`src/rtl/jtframe_sdram_pkg.sv`:
```
// Shared constants for the single-bank SDRAM request path: command widths,
// idle byte mask, watchdog counter width and the arbiter debug state encoding.
package jtframe_sdram_pkg;

    localparam int DW     = 16;
    localparam int MW     = 2;
    localparam int TOUT_W = 8;

    localparam logic [MW-1:0] MASK_IDLE = 2'b11;

    typedef enum logic [1:0] {
        ARB_IDLE  = 2'd0,
        ARB_ISSUE = 2'd1,
        ARB_WAIT  = 2'd2
    } arb_state_e;

    function automatic int idx_width(input int n);
        return (n > 1) ? $clog2(n) : 1;
    endfunction

endpackage

```
`src/rtl/jtframe_arb_pick.sv`:
```
// Combinational slot picker: lowest active index (RR=0) or first active index
// after ptr, wrapping modulo SW (RR=1).
module jtframe_arb_pick
    import jtframe_sdram_pkg::*;
#(
    parameter int SW = 6,
    parameter int RR = 0,
    parameter int PW = idx_width(SW)
) (
    input  logic [SW-1:0] active,
    input  logic [PW-1:0] ptr,
    output logic [SW-1:0] win,
    output logic [PW-1:0] win_idx
);

    int   idx;
    logic found;

    always_comb begin
        win     = '0;
        win_idx = '0;
        found   = 1'b0;
        idx     = 0;
        for (int k = 0; k < SW; k++) begin
            idx = (RR != 0) ? int'(ptr) + 1 + k : k;
            if (idx >= SW) idx = idx - SW;
            if (idx >= SW) idx = idx - SW;
            if (!found && active[idx]) begin
                found    = 1'b1;
                win      = '0;
                win[idx] = 1'b1;
                win_idx  = PW'(idx);
            end
        end
    end

endmodule

```
`src/rtl/jtframe_ram_nslot_arb.sv`:
```
// N-slot SDRAM arbiter: one grant per transaction, fixed priority or round-robin.
// Optional watchdog enabled with the JTFRAME_ARB_TIMEOUT_EN macro.
module jtframe_ram_nslot_arb
    import jtframe_sdram_pkg::*;
#(
    parameter int SDRAMW  = 22,
    parameter int SW      = 6,
    parameter int WRSLOTS = 2,
    parameter int RR      = 0,
    parameter int TOUT    = 255,
    parameter int WN      = (WRSLOTS > 0) ? WRSLOTS : 1
) (
    input  logic                 clk,
    input  logic                 rst,
    input  logic [SW-1:0]        req,
    input  logic [SW-1:0]        req_rnw,
    input  logic [SW*SDRAMW-1:0] slot_addr,
    input  logic [WN*DW-1:0]     slot_din,
    input  logic [WN*MW-1:0]     slot_wrmask,
    output logic [SW-1:0]        slot_sel,
    input  logic                 sdram_ack,
    output logic                 sdram_rd,
    output logic                 sdram_wr,
    output logic [SDRAMW-1:0]    sdram_addr,
    input  logic                 data_rdy,
    output logic [DW-1:0]        data_write,
    output logic [MW-1:0]        sdram_wrmask,
    output logic                 timeout_err,
    output arb_state_e           dbg_state
);

    localparam int PW = idx_width(SW);

    // Handshake: sdram_rd/sdram_wr are the request valid and stay high until
    // sdram_ack (ready) is seen; data_rdy then closes the transaction.
    logic [SW-1:0]     slot_sel_q, slot_sel_d;
    logic              rd_q, rd_d, wr_q, wr_d;
    logic [SDRAMW-1:0] addr_q, addr_d;
    logic [DW-1:0]     dw_q, dw_d;
    logic [MW-1:0]     mask_q, mask_d;
    logic [PW-1:0]     ptr_q, ptr_d;

    logic [SW-1:0] active, win;
    logic [PW-1:0] win_idx;
    logic          arb_en, granted, is_write;
    int            wsel;

    assign active  = req & ~slot_sel_q;
    assign arb_en  = (slot_sel_q == '0) || data_rdy;
    assign granted = arb_en && (active != '0);

    jtframe_arb_pick #(.SW(SW), .RR(RR), .PW(PW)) u_pick (
        .active  (active),
        .ptr     (ptr_q),
        .win     (win),
        .win_idx (win_idx)
    );

    assign is_write = (int'(win_idx) < WRSLOTS) && !req_rnw[win_idx];
    assign wsel     = is_write ? int'(win_idx) : 0;

`ifdef JTFRAME_ARB_TIMEOUT_EN
    logic [TOUT_W-1:0] cnt_q, cnt_d;
    logic              err_q, err_d;
    logic              expire;

    // data_rdy in the expiry cycle wins: expire requires data_rdy low.
    assign expire = (slot_sel_q != '0) && !data_rdy && (cnt_q == TOUT_W'(TOUT - 1));
`endif

    always_comb begin
        slot_sel_d = slot_sel_q;
        rd_d       = rd_q;
        wr_d       = wr_q;
        addr_d     = addr_q;
        dw_d       = dw_q;
        mask_d     = mask_q;
        ptr_d      = ptr_q;
        if (arb_en) begin
            slot_sel_d = win;
            if (granted) begin
                ptr_d  = win_idx;
                addr_d = slot_addr[int'(win_idx)*SDRAMW +: SDRAMW];
                if (is_write) begin
                    wr_d   = 1'b1;
                    rd_d   = 1'b0;
                    dw_d   = slot_din[wsel*DW +: DW];
                    mask_d = slot_wrmask[wsel*MW +: MW];
                end else begin
                    rd_d   = 1'b1;
                    wr_d   = 1'b0;
                    mask_d = MASK_IDLE;
                end
            end else begin
                rd_d = 1'b0;
                wr_d = 1'b0;
            end
        end else if (sdram_ack) begin
            rd_d = 1'b0;
            wr_d = 1'b0;
        end
`ifdef JTFRAME_ARB_TIMEOUT_EN
        err_d = 1'b0;
        cnt_d = cnt_q;
        if (granted) begin
            cnt_d = '0;
        end else if ((slot_sel_q != '0) && !data_rdy) begin
            cnt_d = cnt_q + TOUT_W'(1);
        end
        if (expire) begin
            slot_sel_d = '0;
            rd_d       = 1'b0;
            wr_d       = 1'b0;
            err_d      = 1'b1;
        end
`endif
    end

    always_ff @(posedge clk) begin
        if (rst) begin
            slot_sel_q <= '0;
            rd_q       <= 1'b0;
            wr_q       <= 1'b0;
            addr_q     <= '0;
            dw_q       <= '0;
            mask_q     <= MASK_IDLE;
            ptr_q      <= PW'(SW - 1);
        end else begin
            slot_sel_q <= slot_sel_d;
            rd_q       <= rd_d;
            wr_q       <= wr_d;
            addr_q     <= addr_d;
            dw_q       <= dw_d;
            mask_q     <= mask_d;
            ptr_q      <= ptr_d;
        end
    end

`ifdef JTFRAME_ARB_TIMEOUT_EN
    always_ff @(posedge clk) begin
        if (rst) begin
            cnt_q <= '0;
            err_q <= 1'b0;
        end else begin
            cnt_q <= cnt_d;
            err_q <= err_d;
        end
    end
    assign timeout_err = err_q;
`else
    assign timeout_err = 1'b0;
`endif

    always_comb begin
        if (slot_sel_q == '0)   dbg_state = ARB_IDLE;
        else if (rd_q || wr_q)  dbg_state = ARB_ISSUE;
        else                    dbg_state = ARB_WAIT;
    end

    assign slot_sel     = slot_sel_q;
    assign sdram_rd     = rd_q;
    assign sdram_wr     = wr_q;
    assign sdram_addr   = addr_q;
    assign data_write   = dw_q;
    assign sdram_wrmask = mask_q;

endmodule

```
`config.mk`:
```
export PLATFORM = asap7
export DESIGN_NAME = jtframe_ram_nslot_arb
export DESIGN_NICKNAME = d
export VERILOG_FILES = /design/src/rtl/jtframe_sdram_pkg.sv /design/src/rtl/jtframe_arb_pick.sv /design/src/rtl/jtframe_ram_nslot_arb.sv
export SDC_FILE = /design/constraint.sdc
export NUM_CORES = 1
export LEC_CHECK = 0
export ABC_AREA = 1
export BUFFER_PORTS_ARGS = -buffer_cell BUFx4_ASAP7_75t_R
export CAP_MARGIN = 20
export CELL_PAD_IN_SITES_DETAIL_PLACEMENT = 1
export CELL_PAD_IN_SITES_GLOBAL_PLACEMENT = 1
export CORE_ASPECT_RATIO = 0.75
export CORE_MARGIN = 0.75
export CORE_UTILIZATION = 38
export CORNER = BC
export CTS_BUF_LIST = BUFx4_ASAP7_75t_R
export DETAILED_ROUTE_END_ITERATION = 16
export PLACE_DENSITY = 0.94
export SYNTH_ARGS = -nofsm -noshare
export SYNTH_HDL_FRONTEND = slang
export SYNTH_SLANG_ARGS = --single-unit
export TNS_END_PERCENT = 10
```
`constraint.sdc`:
```
# times in ps, capacitances in fF
create_clock -name clk -period 725 [get_ports clk]
set_input_delay 36.25 -clock clk [delete_from_list [all_inputs] [get_ports clk]]
set_output_delay 36.25 -clock clk [all_outputs]
set_load 1 [all_outputs]
```
==> impl_results.md, run 1 <==
* Syn nets at between 700 and 800
* CTS buffer count at 5
* Critical path launch point type: flip-flop
* Final period util at around half
* Final setup viols at 0
* Final Critical Period at around 370 ps
* Drt first pass iters at 5
* Fin util at about 54%
* Fill cells at roughly 1200
* CTS tree: built
* Layout area overhead at 39.2%
* H-tree Lvls at 2
* Largest family of logic cells by synthesized area: simple AND/OR/NAND/NOR gates
* Most used cell, CP: NOR2x2
* GR Util All Layers at approximately 11%
* Clk buf depth at 2
* Crit Path Max Fanout at 27
* CTS Hold Buffers Added at 0
* Nature of the critical path endpoint: flip-flop
* Detailed Place HPWL at between 1500 and 2000 um
* Max incr delay on CP at 87 ps
* WL/cell at 2.18 um
* Yosys warnings at 1
* Final setup TNS at 0 ps
* Lkg Pwr at 52.9 nW
* Setup Skew at between 2 and 3 ps
* I/O Buffers at around 230
* Synth cell types at 26
* Post-synthesis adder-cell area fraction at 0%
* CP Class: flip-flop to flip-flop
* Max-slew violations at 0
* # IOs at about 240
* Most common cell after layout, fill and taps aside: BUFx4
* Clock-pin transition on the worst setup and hold timing paths at 21 ps
* Xor/xnor share of the synthesized area at 0%
* Required time worst endpoint at between 700 and 800 ps
* Cell taking the most area after synthesis: DFFHQNx1
* Synth Area per Inst at roughly 0.11 um2
* Gate Count Post-Synth at 566
* Top cells by area, synth: DFFHQNx1, NOR2x1, OAI21x1, NAND2x1, AOI21x1
* Post-synthesis register bit count at 48
* Worst min-delay path category: input port to flip-flop
* Root Buffer Master: BUFx4
* Post-layout nets at between 900 and 1000
* Critical path cell sequence: NAND2x1 > NAND2x2 > NOR2x2 > AND2x2 > NOR2x2 > INVx1 > NOR3x2 > OAI21x1 > NOR2x1
* Slew margin rel. at 33.3%
* Global placement routability congestion at 0.566
* Max Fclk at between 2000 and 3000 MHz
* Placed cells at 849
* Final instance area at 86.4 um2
* Post-Syn Area at approximately 62 um2
* Layout Cells excl Fill at between 800 and 900
* Routed Antenna Nets at 0
* Initial Utilization at 39.0%
* Post-cts gate resize count at 0
* Pin count of the biggest net entering global routing at 46
* Die W at ~16 um
* Largest vdd supply drop at 1.68 mV
* Cell Area, Placed at approximately 86 um2
* Measured slew at the worst slew-check pin at between 200 and 250 ps
* Ant diodes at 0
* Complex-gate fraction of the synthesized area at approximately a third
* Data arrival time of the worst path at 413 ps
* Core area at roughly 160 um2
* # rows at 40
* Vias in the first global route at just under 6000
* Vias/cell at approximately 6.5
* CP max-delay cell: INVx1
* First-pass GRT wire length at roughly 3000 um
* RSZ-0062 raised after global routing: no
* Iter 0 DRT Violations at 96
* Die area at approximately 200 um2
* DRC violations left at 0
* Commonest non-fill, non-tap cells in the layout: BUFx4, NOR2x1, OAI21x1, NAND2x1, INVx1
* Max Cap Violations at 0
* Outcome: finished, final reports clean
* Hold Fails Final Rpt at 0
* Power per cell area at a little over 6000 mW/mm2
* Sink Count at 48
* Via count at roughly 5600
* Simple-Gate Fraction of Synth Area at a little over a third
* Sequential share of the synthesized area at a little under a quarter
* Worst skew pair latency at between 40 and 50 ps
* # Post-CTS Setup Buffers at 0
* Total Wirelength at 1860 um
* Share of cells above drive strength 1 at 37.4%
* Grt ovf at 0
* Synth top area share at a little under a quarter
* Die Span Y at roughly 13 um
## power by group
part / internal, mW / switching [mW] / total, mW
Clock: 0.0181 / 0.0346 / 0.0527
Sequential: 0.137 / 0.0120 / 0.149
Combinational: 0.151 / 0.171 / 0.322
## path summary, 6_finish.rpt
path / cells past startpoint / end / slack [ps] / start
max: 9 / data_write[9] / 355 / slot_sel[2]
min: 5 / sdram_addr[9] / 22 / slot_addr[75]
max reg2reg: 9 / data_write[9] / 355 / slot_sel[2]
min reg2reg: 2 / sdram_addr[17] / 45 / sdram_addr[17]
## stage by stage
stage          power [mW]  worst slack, ps  hold WS (ps)
6_report            0.524              355          22.3
3_5_place_dp        0.477              349          45.4
3_3_place_gp        0.471              358          45.1
4_1_cts             0.527              358          21.4
2_1_floorplan       0.372              476          41.1
5_1_grt             0.544              335          20.8
## critical path, delay by kind of cell, from the launching register on
| kind | cells | cell delay, ps |
|---|---|---|
| buf+inv | 1 | 87 |
| flops | 1 | 48 |
| simple gates | 7 | 200 |
| compound gates | 1 | 22 |
## logic make-up after synthesis
kind of cell | count (synthesis)
flip-flops | 48
AO/OA/AOI/OAI | 183
buffers and inverters | 102
AND/OR/NAND/NOR | 232
other | 1
## final cells by class
cell class	instances	area (um2)	share of cell area [%]
clock buffers	5	0.510	0.591
well taps	80	2.33	2.70
multi-input cells	415	42.5	49.2
inverters	73	3.22	3.73
repair buffers	232	23.6	27.4
tie cells	1	0.0437	0.0506
flip-flops and latches	48	14.0	16.2
clock inverters	2	0.146	0.169
## flip-flops by register name, indices dropped and copies added (netlist names)
register / count
sdram_rd: 1
sdram_wrmask: 2
slot_sel: 6
sdram_addr: 22
data_write: 16
sdram_wr: 1
## synthesized netlist by cell type
cell,instances
NOR2x1,111
OAI21x1,82
NAND2x1,74
INVx1,71
DFFHQNx1,48
AOI21x1,36
AO21x1,29
BUFx2,24
OA21x2,22
AND3x1,14
AND2x2,10
NAND2x2,8
AOI211x1,6
AOI22x1,4
NAND3x1,4
OA211x2,4
OR3x1,4
BUFx3,3
BUFx6f,2
INVx2,2
NAND3x2,2
NOR2x2,2
AND4x1,1
NOR3x1,1
NOR3x2,1
TIELOx1,1
## routing by layer
| metal | GRT usage (%) | part of all wire [%] | vias up | wire length [um] |
|---|---|---|---|---|
| M7 | 0 | 0 | - | 0 |
| M2 | 23.4 | 37 | 2829 | 689 |
| M3 | 21.8 | 46 | 356 | 850 |
| M5 | 4.16 | 6.4 | 0 | 119 |
| M1 | - | - | 2234 | - |
| M6 | 0 | 0 | 0 | 0 |
| M4 | 4.78 | 11 | 146 | 204 |
Power figures use the tool's default switching activity.
==> run 2, diff against run 1 <==
--- a/config.mk
+++ b/config.mk
@@ -12,11 +12,11 @@
 export CELL_PAD_IN_SITES_GLOBAL_PLACEMENT = 1
 export CORE_ASPECT_RATIO = 0.75
 export CORE_MARGIN = 0.75
-export CORE_UTILIZATION = 38
+export CORE_UTILIZATION = 32
 export CORNER = BC
 export CTS_BUF_LIST = BUFx4_ASAP7_75t_R
 export DETAILED_ROUTE_END_ITERATION = 16
-export PLACE_DENSITY = 0.94
+export PLACE_DENSITY = 0.85
 export SYNTH_ARGS = -nofsm -noshare
 export SYNTH_HDL_FRONTEND = slang
 export SYNTH_SLANG_ARGS = --single-unit
==> constraint.sdc (replaced) <==
# times in ps, capacitances in fF
create_clock -name clk -period 328 [get_ports clk]
set_input_delay 16.4 -clock clk [delete_from_list [all_inputs] [get_ports clk]]
set_output_delay 16.4 -clock clk [all_outputs]
set_load 1 [all_outputs]
==> run 2 against run 1 <==
Compared with the run above: global-route usage shrank 1.8 points; largest cell class unchanged; sequential power is 120% higher; first-iteration DRC count down 30%; combinational power increased by 120%; utilization fell by 7.8 points.
==> impl_results.md, run 2 (synthesis gave the netlist of run 1 again) <==
* Outcome: finished, final reports clean
* Fill cells at 1341 (+8.8%)
* CP delay by family, top: simple AND/OR/NAND/NOR gates
* Die area at 238 um2 (+17%)
* Clock-pin transition on the worst setup and hold timing paths at 26 ps (+5 ps)
* Critical path launch point type: flip-flop
* Max Fclk at 3320 MHz (+23%)
* Largest vdd supply drop at 3.64 mV (+120%)
* Ant diodes at 0 (unchanged)
* WP depth at 10 (+1)
* Worst skew pair latency at 45 ps (about the same)
* Register Area at 14.0 um2 (unchanged)
* Max-slew violations at 0 (unchanged)
* Design Power at 1.17 mW (+120%)
* Via count at 5587 (+0.40%)
* Layout area overhead at 42.5%
* Launch point of the worst path: slot_sel[2]
* Critical path cell sequence: NAND2x1 > NAND2x2 > NOR2x2 > NAND2x2 > NAND2x2 > BUFx6f > NOR2x1 > AOI211x1 > NOR2x1 > AOI21x1
* Critical path buffers and inverters at 1 (unchanged)
* Routed Antenna Nets at 0 (unchanged)
* Vias in the first global route at 5527 (-6.1%)
* Share of cells above drive strength 1 at 39.1% (+1.7 points)
* Root Buffer Master: BUFx4
* Worst min-delay path category: input port to flip-flop
* CTS buffer count at 5 (unchanged)
* RSZ-0062 raised after global routing: no
* Initial Utilization at 32.6% (-6.4 points)
* DRC violations left at 0 (unchanged)
* Most common cell after layout, fill and taps aside: BUFx4
* GR Util All Layers at 9.24% (-1.8 points)
* Most used cell, CP: NAND2x2
* Global placement routability congestion at 0.537 (-5.1%)
* Final Critical Period at 301 ps (-68.4 ps)
* Pin count of the biggest net entering global routing at 57 (+24%)
* Lkg Pwr at 54.3 nW (+2.8%)
* CP Class: flip-flop to flip-flop
* Final period util at 91.8% (+41 points)
* Vias/cell at 6.32 (-2.8%)
* Setup Skew at 2.67 ps (-0.0314 ps)
* CTS tree: built
* First-pass GRT wire length at 2750 um (-5.7%)
* # Post-CTS Setup Buffers at 0 (unchanged)
* Power per cell area at 13200 mW/mm2 (+120%)
* Max Cap Violations at 0 (unchanged)
* Post-layout nets at 979 (+2.0%)
* Iter 0 DRT Violations at 67 (-30%)
* Max FFs per register at 22 (unchanged)
* Sink Count at 48 (unchanged)
* WL/cell at 2.05 um (-5.9%)
* Die Span Y at 13.6 um (+7.9%)
* Final setup TNS at 0 ps (unchanged)
* Min-delay src: slot_din[1]
* Final setup viols at 0 (unchanged)
* Detailed Place HPWL at 1470 um (-5.3%)
* Total Wirelength at 1810 um (-2.8%)
* Hold path depth at 5 (unchanged)
* Grt ovf at 0 (unchanged)
* CP max-delay cell: DFFHQNx1
* Max incr delay on CP at 48 ps (-39 ps)
* Commonest non-fill, non-tap cells in the layout: BUFx4, NOR2x1, OAI21x1, NAND2x1, INVx1
* Hold Fails Final Rpt at 0 (unchanged)
* Data arrival time of the worst path at 339 ps (-74 ps)
* Measured slew at the worst slew-check pin at 163 ps (-50.8 ps)
* Required time worst endpoint at 366 ps (-402 ps)
* Crit Path Max Fanout at 56 (+110%)
* # IOs at 235 (unchanged)
* R2r worst-path depth at 10 (+1)
* Nature of the critical path endpoint: flip-flop
* Core area at 191 um2 (+20%)
* # rows at 44 (+10%)
* H-tree Lvls at 2 (unchanged)
* Drt first pass iters at 4 (-1)
* Clk buf depth at 2 (unchanged)
* Footprint of the multi-input gates at 42.6 um2 (+0.14%)
* Die W at 17.6 um (+8.1%)
* Slew margin rel. at 49.2% (+16 points)
* Reg2Reg Launch Point: slot_sel[2]
* I/O Buffers at 229 (unchanged)
==> run 2: cell count changes in the layout (fill, tap and decap cells not counted) <==
cell    before  now
BUFx2        0   11
BUFx3        3    8
BUFx6f       0    3
BUFx4      234  235
NOR2x1     111  110
NOR2x2       2    3
==> run 2: worst paths after layout <==
check,endpoint,slack [ps]
hold reg to reg,sdram_addr[12],46
hold / removal,data_write[1],0.4
setup reg to reg,sdram_addr[10],27
setup / recovery,sdram_addr[10],27
==> run 2: report_power, final <==
| part | internal (mW) | leakage [nW] | switching, mW |
|---|---|---|---|
| combinational | 0.335 | 46.1 | 0.378 |
| sequential | 0.304 | 7.65 | 0.0254 |
| clock | 0.0470 | 0.554 | 0.0786 |
| total | 0.686 | 54.3 | 0.482 |
==> run 2: area by class of cell <==
type	instances	area share [%]
multi-input combinational	415	48.1
timing repair buffer	251	28.6
sequential	48	15.8
inverter	73	3.64
tap	88	2.90
clock buffer	6	0.692
clock inverter	2	0.165
tie	1	0.0494
==> run 2: stage by stage <==
step,utilization [%],hold WS [ps],instances,setup WS (ps),cell area (um2)
floorplan,-,21.2,566,79.1,62.1
global placement,45.6,45.0,865,56.8,86.9
detailed placement,45.6,45.2,865,51.0,86.9
CTS,46.0,0.181,873,52.6,87.7
global route,46.4,0.0459,884,16.0,88.5
finish,46.4,0.361,884,26.8,88.5
==> run 2: routing by layer <==
layer / up-vias / wire length [um] / GRT usage, %
M5: 0 / 141 / 4.01
M4: 152 / 219 / 4.41
M6: 0 / 0 / 0
M7: - / 0 / 0
M3: 347 / 706 / 15.3
M1: 2273 / - / -
M2: 2815 / 746 / 22.0
==> run 2: tightest hold or removal path: stages <==
cell and delay (ps):
BUFx4 16, NAND2x1 8, NAND2x1 6, NOR2x1 7, NOR2x1 8
==> run 2: what timing repair did <==
item,CTS,global route
hold buffers,0,11
gates resized for setup,0,0
endpoints found under the setup margin,0,0
hold endpoints to repair,0,9
==> run 3, diff against run 2 <==
--- a/config.mk
+++ b/config.mk
@@ -14,9 +14,9 @@
 export CORE_MARGIN = 0.75
 export CORE_UTILIZATION = 32
 export CORNER = BC
-export CTS_BUF_LIST = BUFx4_ASAP7_75t_R
 export DETAILED_ROUTE_END_ITERATION = 16
 export PLACE_DENSITY = 0.85
+export SETUP_SLACK_MARGIN = 15.0
 export SYNTH_ARGS = -nofsm -noshare
 export SYNTH_HDL_FRONTEND = slang
 export SYNTH_SLANG_ARGS = --single-unit
==> run 3 against run 2 <==
Compared with the run above: sequential cell count stayed put; worst hold slack hardly changed; global-route usage hardly changed; sequential power hardly changed; design area is 0.35% higher; cell count is 0.11% lower; count of clock-buffer cells in the layout is 2 higher; utilization is 0.16 points higher; critical endpoint unchanged; largest power group unchanged; highest routed layer unchanged.
==> impl_results.md, run 3 (synthesis gave the netlist of run 1 again) <==
* Post-cts gate resize count at 0 (unchanged)
* FF-to-FF setup slack at 27 ps (about the same)
* Commonest non-fill, non-tap cells in the layout: BUFx4, NOR2x1, OAI21x1, NAND2x1, INVx1
* Setup Skew at 2.47 ps (-0.200 ps)
* Vias in the first global route at 5531 (+0.072%)
* Vias/cell at 6.35 (+0.54%)
* Final period util at 91.8% (about the same)
* CTS tree: built
* Layout area overhead at 43.0%
* Max Fclk at 3320 MHz (about the same)
* Global placement routability congestion at 0.537 (unchanged)
* Ant diodes at 0 (unchanged)
* DRC violations left at 0 (unchanged)
* # IOs at 235 (unchanged)
* Crit Path Max Fanout at 56 (unchanged)
* Critical path buffers and inverters at 1 (unchanged)
* Max Cap Violations at 0 (unchanged)
* Detailed Place HPWL at 1470 um (unchanged)
* Outcome: finished, final reports clean
* Final setup TNS at 0 ps (unchanged)
* Placed cells at 865 (unchanged)
* Switching share of power at 39.8% (-1.4 points)
* CTS buffer count at 5 (unchanged)
* Max-slew violations at 0 (unchanged)
* Pin count of the biggest net entering global routing at 57 (unchanged)
* Clock power frac at 13.8% (+3.0 points)
* Hold Fails Final Rpt at 0 (unchanged)
* Iter 0 DRT Violations at 55 (-18%)
* Critical path launch point type: flip-flop
* Share of cells above drive strength 1 at 39.0% (-0.077 points)
* Clock-pin transition on the worst setup and hold timing paths at 26 ps (about the same)
* WL/cell at 2.06 um (+0.44%)
* # rows at 44 (unchanged)
* Sequential Power Share at 27.2% (-1.0 points)
* Critical path cell sequence: NAND2x1 > NAND2x2 > NOR2x2 > NAND2x2 > NAND2x2 > BUFx6f > NOR2x1 > AOI211x1 > NOR2x1 > AOI21x1
* CP delay by family, top: simple AND/OR/NAND/NOR gates
* Clk buf depth at 2 (unchanged)
* I/O Buffers at 229 (unchanged)
* Lkg Pwr at 54.7 nW (+0.68%)
* Root Buffer Master: BUFx4
* Die W at 17.6 um (unchanged)
* Die area at 238 um2 (unchanged)
* Max incr delay on CP at 48 ps (about the same)
* Worst skew pair latency at 44 ps (about the same)
* First-pass GRT wire length at 2760 um (+0.22%)
* Power per cell area at 13600 mW/mm2 (+3.2%)
* Largest vdd supply drop at 4.84 mV (+33%)
* Final WS setup at 26.8 ps (+0.00940 ps)
* Net load switching power at 482 uW (about the same)
* Most common cell after layout, fill and taps aside: BUFx4
* Worst min-delay path category: input port to flip-flop
* Initial Utilization at 32.6% (unchanged)
* Most used cell, CP: NAND2x2
* Sink Count at 48 (unchanged)
* Routed Antenna Nets at 0 (unchanged)
* # Post-CTS Setup Buffers at 0 (unchanged)
* Die Span Y at 13.6 um (unchanged)
* RSZ-0062 raised after global routing: no
* Data arrival time of the worst path at 339 ps (about the same)
* Final Critical Period at 301 ps (-0.00940 ps)
* H-tree Lvls at 2 (unchanged)
* Required time worst endpoint at 366 ps (about the same)
* Comb power frac at 59.0% (-2.1 points)
* Via count at 5611 (+0.43%)
* Final setup viols at 0 (unchanged)
* CP max-delay cell: DFFHQNx1
* Layout Cells excl Fill at 883 (-0.11%)
* Post-layout nets at 978 (-0.10%)
* Core area at 191 um2 (unchanged)
* Hold_ws at 0.406 ps (+0.0453 ps)
* Total Wirelength at 1820 um (+0.33%)
* Measured slew at the worst slew-check pin at 163 ps (-0.0845 ps)
* Internal power at 727 uW (+6.0%)
* Nature of the critical path endpoint: flip-flop
* Pre-CTS setup slack at 51.0 ps (unchanged)
* Drt first pass iters at 4 (unchanged)
* CP Class: flip-flop to flip-flop
* Slew margin rel. at 49.2% (about the same)
* Grt ovf at 0 (unchanged)
* CTS Hold Buffers Added at 0 (unchanged)
* GR Util All Layers at 9.26% (+0.012 points)
* Max FFs per register at 22 (unchanged)
## run 3: changes by cell type in the layout (fill, tap and decap cells not counted), sizes merged
cell	before	now
INV	75	73
BUF	257	258
## run 3: area by class of cell
type                       instances  area [um2]
fill                            1338         102
inverter                          73        3.22
clock buffer                       8        1.14
sequential                        48        14.0
multi-input combinational        415        42.6
tap                               88        2.57
timing repair buffer             250        25.2
tie                                1      0.0437
## run 3: power groups by stage
stage                     Combinational, mW  Clock [mW]  Sequential [mW]
after floorplan                       0.487           0            0.336
after global placement                0.709           0            0.338
after detailed placement              0.713           0            0.339
after CTS                             0.714       0.170            0.329
after global routing                  0.750       0.176            0.332
final                                 0.713       0.167            0.329
## run 3: per-stage QoR
step	utilization, %	instance area [um2]	power [mW]
2_1_floorplan	-	62.1	0.823
3_3_place_gp	45.6	86.9	1.05
3_5_place_dp	45.6	86.9	1.05
4_1_cts	46.2	88.0	1.21
5_1_grt	46.6	88.8	1.26
6_report	46.6	88.8	1.21
## run 3: path summary, 6_finish.rpt
path	depth (start not counted)	startpoint	endpoint
min	5	slot_din[1]	data_write[1]
max reg2reg	10	slot_sel[2]	sdram_addr[10]
min reg2reg	2	sdram_addr[12]	sdram_addr[12]
max	10	slot_sel[2]	sdram_addr[10]
## run 3: metal layers
metal | track usage, % | routed length, um | up-vias
M5 | 3.95 | 141 | 0
M2 | 22.0 | 738 | 2831
M3 | 15.4 | 709 | 353
M6 | 0 | 0 | 0
M7 | 0 | 0 | -
M1 | - | - | 2271
M4 | 4.41 | 228 | 156
## run 3: worst reg2reg max path, stage delays in order (launching register included)
cell	delay, ps
DFFHQNx1	48
NAND2x1	23
NAND2x2	18
NOR2x2	22
NAND2x2	25
NAND2x2	25
BUFx6f	26
NOR2x1	72
AOI211x1	16
NOR2x1	12
AOI21x1	10
